$ cat src/rtl/rush_log.sv
// rush_log: captures the daily rush-hour report into a circular history with scroll-back readout
module rush_log #(
  parameter int DEPTH = 8,
  parameter logic [3:0] DAY_END_HOUR = 4'd8,
  parameter logic [3:0] NO_RUSH = 4'd15,
  parameter logic [3:0] PENDING = 4'd14,
  localparam int AW = $clog2(DEPTH),
  localparam int CW = AW + 1
) (
  input  logic          clk,
  input  logic          rst_n,
  input  logic [3:0]    hour,
  input  logic [3:0]    rush_start,
  input  logic [3:0]    rush_end,
  input  logic          btn_older,
  input  logic          btn_newer,
  output logic [3:0]    rd_start,
  output logic [3:0]    rd_end,
  output logic          rd_incomplete,
  output logic          rd_valid,
  output logic [AW-1:0] rd_offset,
  output logic [CW-1:0] count,
  output logic [CW-1:0] rush_days,
  output logic          overflow
);
  typedef enum logic [1:0] {ARMED, SETTLE, HOLD} state_t;
  state_t r_state, w_next;
  logic [8:0] r_mem [DEPTH];
  logic [AW-1:0] r_wr_ptr, r_rd_offset, w_rd_idx;
  logic [CW-1:0] r_count, r_rush_days;
  logic r_overflow, r_older, r_newer;
  logic w_wr, w_full, w_inc, w_new_rush, w_old_rush, w_older, w_newer, w_up, w_dn;
  logic [8:0] w_entry;
  always_comb begin
    w_next = ARMED;
    w_next = (r_state == ARMED) ? ((hour == DAY_END_HOUR) ? SETTLE : ARMED) :
             (r_state == SETTLE) ? HOLD :
             ((hour == DAY_END_HOUR) ? HOLD : ARMED);
  end
  always_ff @(posedge clk or negedge rst_n)
    if (!rst_n) r_state <= ARMED;
    else r_state <= w_next;
  assign w_wr       = r_state == SETTLE;
  assign w_full     = r_count == CW'(DEPTH);
  assign w_inc      = (rush_start != NO_RUSH) && (rush_start != PENDING) && (rush_end == PENDING);
  assign w_new_rush = rush_start != NO_RUSH;
  // the slot about to be overwritten stops counting toward rush_days
  assign w_old_rush = w_full && (r_mem[r_wr_ptr][8:5] != NO_RUSH);
  assign w_older    = btn_older & ~r_older;
  assign w_newer    = btn_newer & ~r_newer;
  assign w_up       = w_older & ~w_newer & (({1'b0, r_rd_offset} + CW'(1)) < r_count);
  assign w_dn       = w_newer & ~w_older & (r_rd_offset != '0);
  always_ff @(posedge clk)
    if (w_wr) r_mem[r_wr_ptr] <= {rush_start, rush_end, w_inc};
  always_ff @(posedge clk or negedge rst_n)
    if (!rst_n) begin
      r_wr_ptr    <= '0;
      r_rd_offset <= '0;
      r_count     <= '0;
      r_rush_days <= '0;
      r_overflow  <= 1'b0;
      r_older     <= 1'b0;
      r_newer     <= 1'b0;
    end else begin
      r_older <= btn_older;
      r_newer <= btn_newer;
      if (w_wr) begin
        r_wr_ptr    <= r_wr_ptr + AW'(1);
        r_rd_offset <= '0;
        r_count     <= r_count + CW'(!w_full);
        r_rush_days <= r_rush_days + CW'(w_new_rush) - CW'(w_old_rush);
        if (w_full) r_overflow <= 1'b1;
      end else if (w_up) r_rd_offset <= r_rd_offset + AW'(1);
      else if (w_dn) r_rd_offset <= r_rd_offset - AW'(1);
    end
  assign w_rd_idx      = r_wr_ptr - AW'(1) - r_rd_offset;
  assign w_entry       = r_mem[w_rd_idx];
  assign rd_valid      = r_count != '0;
  assign rd_start      = rd_valid ? w_entry[8:5] : PENDING;
  assign rd_end        = rd_valid ? w_entry[4:1] : PENDING;
  assign rd_incomplete = rd_valid & w_entry[0];
  assign rd_offset     = r_rd_offset;
  assign count         = r_count;
  assign rush_days     = r_rush_days;
  assign overflow      = r_overflow;
endmodule

$ cat config.mk
export PLATFORM = asap7
export DESIGN_NAME = rush_log
export DESIGN_NICKNAME = d
export VERILOG_FILES = /design/src/rtl/rush_log.sv
export SDC_FILE = /design/constraint.sdc
export NUM_CORES = 1
export LEC_CHECK = 0
export ABC_AREA = 0
export BUFFER_PORTS_ARGS = -buffer_cell BUFx4_ASAP7_75t_R
export CAP_MARGIN = 20
export CORE_UTILIZATION = 40
export CORNER = WC
export DETAILED_ROUTE_END_ITERATION = 8
export PLACE_DENSITY = 0.7
export SYNTH_ARGS = -nofsm -noshare
export SYNTH_HDL_FRONTEND = slang
export SYNTH_SLANG_ARGS = --single-unit
export TNS_END_PERCENT = 5
$ cat constraint.sdc
# times in ps, capacitances in fF
create_clock -name clk -period 1030 [get_ports clk]
set_input_delay 103 -clock clk [delete_from_list [all_inputs] [get_ports clk]]
set_output_delay 103 -clock clk [all_outputs]
set_load 5 [all_outputs]
==> results of run 1 <==
-- per-layer routing --
layer | vias up | wire [um]
M1 | 1815 | -
M2 | 2658 | 566
M3 | 257 | 678
M4 | 25 | 120
M5 | 0 | 22
M6 | 0 | 0
M7 | - | 0
-- cell usage after synthesis (11+ instances only) --
cell type | n | area, um2
NAND2x1 | 78 | 6.82
OR2x2 | 19 | 1.66
BUFx2 | 34 | 2.48
INVx1 | 34 | 1.49
AO21x1 | 42 | 3.67
OR3x1 | 15 | 1.31
OA211x2 | 29 | 3.38
AND2x2 | 26 | 2.27
DFFHQNx1 | 72 | 21.0
OA21x2 | 65 | 6.63
DFFASRHQNx1 | 19 | 7.20
NOR2x1 | 12 | 1.05
AND3x1 | 11 | 0.962
-- cell families after synthesis --
| family | share of synthesized area |
|---|---|
| adder cells (fa/ha/maj) | 0.00771 |
| AO/OA/AOI/OAI | 0.264 |
| buffers and inverters | 0.0742 |
| AND/OR/NAND/NOR | 0.220 |
| other | 0.000625 |
| flip-flops | 0.403 |
| XOR/XNOR | 0.0302 |
-- where the power goes --
part / leakage [nW] / internal (mW) / total, mW / switching [mW]
Combinational: 589 / 0.172 / 0.335 / 0.162
Clock: 26.5 / 0.0189 / 0.0469 / 0.0279
Sequential: 240 / 0.131 / 0.158 / 0.0271
Total: 856 / 0.322 / 0.540 / 0.217
-- registers in the layout (all words and copies together), names as in the netlist --
| signal | cells |
|---|---|
| r_wr_ptr | 3 |
| r_older | 1 |
| overflow | 1 |
| r_state | 2 |
| r_newer | 1 |
| rush_days | 4 |
| count | 4 |
| r_mem | 72 |
| rd_offset | 3 |
-- per-stage QoR --
stage	instance area, um2	setup WS, ps	hold slack [ps]	std cells	util
after global routing	75.5	59.7	2.97	655	0.442
after CTS	75.5	94.6	8.46	655	0.442
after detailed placement	73.9	209	84.7	640	0.433
final	75.5	91.3	9.10	655	0.442
after floorplan	70.8	390	74.8	550	-
after global placement	73.9	224	83.1	640	0.433
-- final cells by class --
type / count / area [um2] / share of cell area
multi-input combinational: 359 / 36.6 / 0.484
sequential: 91 / 28.2 / 0.374
timing repair buffer: 39 / 3.92 / 0.0520
tap: 96 / 2.80 / 0.0371
inverter: 36 / 1.60 / 0.0212
clock buffer: 12 / 1.31 / 0.0174
tie: 19 / 0.831 / 0.0110
clock inverter: 3 / 0.277 / 0.00367
-- critical path: cells and delay by family (launching register included) --
kind | cells | cell delay (ps)
AO/OA/AOI/OAI | 3 | 197
AND/OR/NAND/NOR | 1 | 53
flip-flops | 1 | 150
adder cells (fa/ha/maj) | 1 | 69
buffers and inverters | 3 | 263
-- final timing paths --
path / start / to / slack (ps) / cells past startpoint
max: r_wr_ptr[0] / rd_end[0] / 91 / 8
min: rst_n / r_older / 9 / 1
max reg2reg: r_wr_ptr[0] / rush_days[2] / 309 / 10
min reg2reg: overflow / overflow / 84 / 1
max in group asynchronous: rst_n / rush_days[2] / 991 / 1
min in group clk: btn_older / r_older / 14 / 1
==> metrics list, run 1 <==
- Summed over all nets, the half-perimeter wirelength after detailed placement is 935 um.
- M3 usage: 0.150
- Via count: 4755
- Number of buffers inserted by port buffering: 37
- Final clock skew: 7.68 ps
* Average footprint of a synthesized cell: 0.132 um2
- In the final timing run, aggregate negative setup slack is 0 ps.
- Overall routed net length: 1390 um
* GR Util M4: 0.0259
- After synthesis, the share of flip-flops with an asynchronous set or reset is 0.209.
* Min Tclk post-route: 939 ps
- For this run, design rule violations remaining after detail routing come to 0.
- Number of gates given a new drive strength after cts: 0
* Drt via density: 7.26
- The die covers 232 um2.
* Unrepaired setup endpoints after global routing: no
* Final estimated routing congestion in global placement: 0.570
- Detailed-route wire length per cell: 2.12 um
* Relative slew slack: 0.109
* Grt ovf: 0
* Maximum achievable frequency: 1.07 GHz
* Worst path max stage delay: 150 ps
* Worst slew pin tran: 285 ps
* Global routing's busiest layer: M2
- The critical path goes through INVx1 > AND2x2 > FAx1 > INVx1 > OA211x2 > AO21x1 > OA211x2 > BUFx4.
- The detailed router finished its first iteration with 125 violations.
* Source-to-sink clock delay at the later pin of the worst-skew pair: 98 ps
- After clock tree synthesis, the flow added hold-fix buffers numbering 0.
- Biggest fanout along the worst timing path: 18
* Final worst path period share: 0.911
- During I/O placement, the number of pins put on the boundary was 38.
- For this design, the sink count on the clock tree is 91.
- Post-CTS Repair Setup Buffers: 0
- The clock passes through at most 2 buffers.
* Antenna cells: 0
* Die X: 15.2 um
- Power Dens Cells: 7150 nW/um2
* Most frequent standard cell in the layout excluding fill and tap cells: NAND2x1
* Yosys synthesis warning count: 1
* Vias in the first global route: 4337
- Clock tree from TritonCTS: done
- STA puts the critical path data required time at 927 ps.
- Gate Count Post-Synth: 532
- Of the cells placed in the final design, the portion with a size suffix greater than 1 is 0.377.
* CP Launch Type: flip-flop
* Overall die height: 15.2 um
- Post-Synthesis Cell Area: 70.0 um2
* Wire length of the first global-routing pass: 2200 um
- Top library cells by usage in the layout, fill and taps aside: NAND2x1, DFFHQNx1, OA21x2
- Synthesis inferred 91 register bits.
- The hold violation total from the final report came to 0.
* TritonCTS Buffers: 9
* Length of the first detailed-routing pass in iterations: 4
* Root Driver: BUFx4
- Across every metal layer, demand over resource in global routing totals 0.0753.
* Clock slew at the register clock pins of the worst setup and hold paths: 41 ps
- Maximum number of pins on one net before global-route repair: 41
- Worst Path Class, Setup: flip-flop to output port
- STA puts the critical path data arrival time at 836 ps.
* Endpoint type of the worst setup path: output port
- Final-layout fill cell count: 844
- Reported max-cap violation count: 0
- Number of unique standard cell types used by synthesis: 36
- In this run the core area contains 48 standard-cell rows.
- Portion of the post-synthesis area used by sequential elements: 0.403
* H-tree levels: 3
* Pwr Total: 0.540 mW
* Result of the run: completed
- Total count of max-transition violations in the final report: 0
- Core region area: 171 um2
* Worst Hold Class: input pin to async pin
* Final setup fails: 0
* Antenna-violating nets left: 0
- The analysis attributes to cell leakage a power of 856 nW.
- In the synthesized netlist the dominant register cell turns out to be DFFHQNx1.
- Peak supply drop: 2.31 mV
- The final layout contains 573 nets.
* M2 routing resource usage after global routing: 0.177
* Initial Util: 0.410
* Relative area change from synthesis to final layout: 7.87%
- Critical path's slowest cell: DFFASRHQNx1
(Power assumes the default switching activity.)
==> run 2: changes to the inputs <==
--- a/config.mk
+++ b/config.mk
@@ -8,10 +8,12 @@
 export ABC_AREA = 0
 export BUFFER_PORTS_ARGS = -buffer_cell BUFx4_ASAP7_75t_R
 export CAP_MARGIN = 20
+export CELL_PAD_IN_SITES_DETAIL_PLACEMENT = 0
+export CELL_PAD_IN_SITES_GLOBAL_PLACEMENT = 1
 export CORE_UTILIZATION = 40
 export CORNER = WC
 export DETAILED_ROUTE_END_ITERATION = 8
-export PLACE_DENSITY = 0.7
+export PLACE_DENSITY = 0.81
 export SYNTH_ARGS = -nofsm -noshare
 export SYNTH_HDL_FRONTEND = slang
 export SYNTH_SLANG_ARGS = --single-unit
==> metrics list, run 2 (synthesis results as in run 1) <==
* Clock tree from TritonCTS: done
- Buffers inserted during clock tree synthesis total 9.
- Antenna-violating nets left: 0
* Core region area: 171 um2
* Number of buffers added to fix hold violations after cts: 0
- STA classifies the critical path endpoint as an output port.
- For this block, the initial DRC count from the detailed router was 100.
* Number of DRC violations after detailed routing: 0
- After clock tree synthesis, the clock-pin slew on the worst setup and hold paths is 40 ps.
* Largest register by flop count: r_mem
- Once detailed placement completed, the half-perimeter wirelength came to 968 um.
* Power Dens Cells: 7210 nW/um2
- For this configuration, the core starts out at a cell density of 0.410.
* Maximum achievable frequency: 1.12 GHz
- Data arrival time at the worst-slack endpoint: 788 ps
* Overall die height: 15.2 um
* Vias in the first global route: 4361
- Overall routed net length: 1410 um
- Wire length of the first global-routing pass: 2230 um
- Final-stage net count: 575
- At the worst endpoint, the required time is 927 ps.
* Length of the first detailed-routing pass in iterations: 4
- Hold is met by 11.0 ps.
- Final clock skew: 6.49 ps
- Final worst path period share: 0.865
- H-tree levels: 3
- In the layout the commonest cells are NAND2x1, DFFHQNx1, OA21x2.
- Layout Utilization: 0.444
- Biggest fanout along the worst timing path: 13
* Detailed-route wire length per cell: 2.15 um
- Worst Path Class, Setup: flip-flop to output port
- VDD sags by at most 2.61 mV.
- Post-CTS timing repair inserted 0 buffers for setup.
* CP Launch Type: flip-flop
- Relative slew slack: 0.136
- Setup violations remaining at the end of the flow were counted as 0.
- Most frequent standard cell in the layout excluding fill and tap cells: NAND2x1
* Reported max-cap violation count: 0
- Grt ovf: 0
- Reg-to-reg critical path startpoint: r_wr_ptr[0]
- The hold violation total from the final report is 0.
- Setup total negative slack on the finished layout was measured at 0 ps.
* Max Buffers Root-to-Sink: 2
* Floorplan row count: 48
- In the routed layout, each cell is associated on average with a via count of 7.19.
- Across all layers, the routed design uses 4726 vias.
- Number of gates given a new drive strength after cts: 0
- Clock tree synthesis selected as its root buffer the cell BUFx4.
- Setup repair after global routing left no endpoint under its margin.
* Relative area change from synthesis to final layout: 8.42%
- The run finished with clean final reports.
* Die X: 15.2 um
* Depth of the most critical reg-to-reg path: 10
- Worst slew pin tran: 277 ps
- Area enclosed by the die boundary: 232 um2
- Layout cell share with drive strength beyond 1: 0.380
* Number of buffers inserted by port buffering: 37
- Reg-to-reg critical path endpoint: rush_days[2]
- The setup check on the worst reg-to-reg path leaves a slack of 308 ps.
- Worst Hold Class: input pin to async pin
- Flip-flop count of the largest register after layout: 72
- GR Util All Layers: 0.0768
- Maximum number of pins on one net before global-route repair: 41
- Summed over all cells, the static leakage comes to 864 nW.
- The smallest clock period supported by the final layout is computed as 891 ps.
- IO Pins: 38
- Total count of max-transition violations in the final report: 0
- At the end of routability-driven placement, the weighted congestion stood at 0.569.
- Number of sinks handled by clock tree synthesis: 91
* Antenna cells: 0
- The clock reaches the later pin of the worst-skew pair after 96 ps.
==> run 2: cell count changes in the layout (fill, tap and decap cells not counted), sizes merged <==
cell,before,now
INV,39,38
BUF,51,54
==> run 2: per-stage QoR <==
stage / power [mW] / setup WS, ps / area [um2] / cells
3_3_place_gp: 0.498 / 265 / 74.1 / 642
5_1_grt: 0.568 / 109 / 75.9 / 657
4_1_cts: 0.549 / 144 / 75.9 / 657
2_1_floorplan: 0.447 / 390 / 70.8 / 550
6_report: 0.547 / 139 / 75.9 / 657
3_5_place_dp: 0.499 / 258 / 74.1 / 642
==> run 2: power by group <==
| group | internal [mW] | switching, mW |
|---|---|---|
| sequential | 0.131 | 0.0272 |
| clock | 0.0238 | 0.0272 |
| combinational | 0.173 | 0.164 |
| total | 0.328 | 0.219 |
==> run 2: area by class of cell <==
type | instances | area, um2
clock inverters | 2 | 0.204
inverters | 36 | 1.60
multi-input cells | 359 | 36.6
tie cells | 19 | 0.831
repair buffers | 41 | 4.07
fillers | 835 | 94.9
flip-flops and latches | 91 | 28.2
clock buffers | 13 | 1.62
well taps | 96 | 2.80
==> run 2: routing by layer <==
metal / routed length (um) / track usage / up-vias
M7: 0 / 0 / -
M3: 703 / 0.155 / 222
M1: - / - / 1818
M4: 126 / 0.0271 / 19
M5: 16 / 0.0129 / 0
M2: 563 / 0.178 / 2667
M6: 0 / 0 / 0
==> run 2: critical path, stage by stage, from the launching register on <==
cell and delay (ps):
DFFASRHQNx1 150, INVx1 97, AND2x2 53, FAx1 69, INVx1 87, OA211x2 95, AO21x1 36, OA211x2 50
BUFx4 50
==> run 2: worst max-delay path by stage <==
stage	startpoint	end	slack (ps)	cells past startpoint
6_report	r_wr_ptr[0]	rd_start[0]	139	8
5_1_grt	r_wr_ptr[0]	rd_end[0]	109	8
4_1_cts	r_wr_ptr[0]	rd_incomplete	144	8
3_5_place_dp	r_wr_ptr[0]	rd_incomplete	258	8
3_3_place_gp	r_wr_ptr[0]	rd_start[0]	265	8
2_1_floorplan	r_wr_ptr[0]	rd_end[0]	390	10
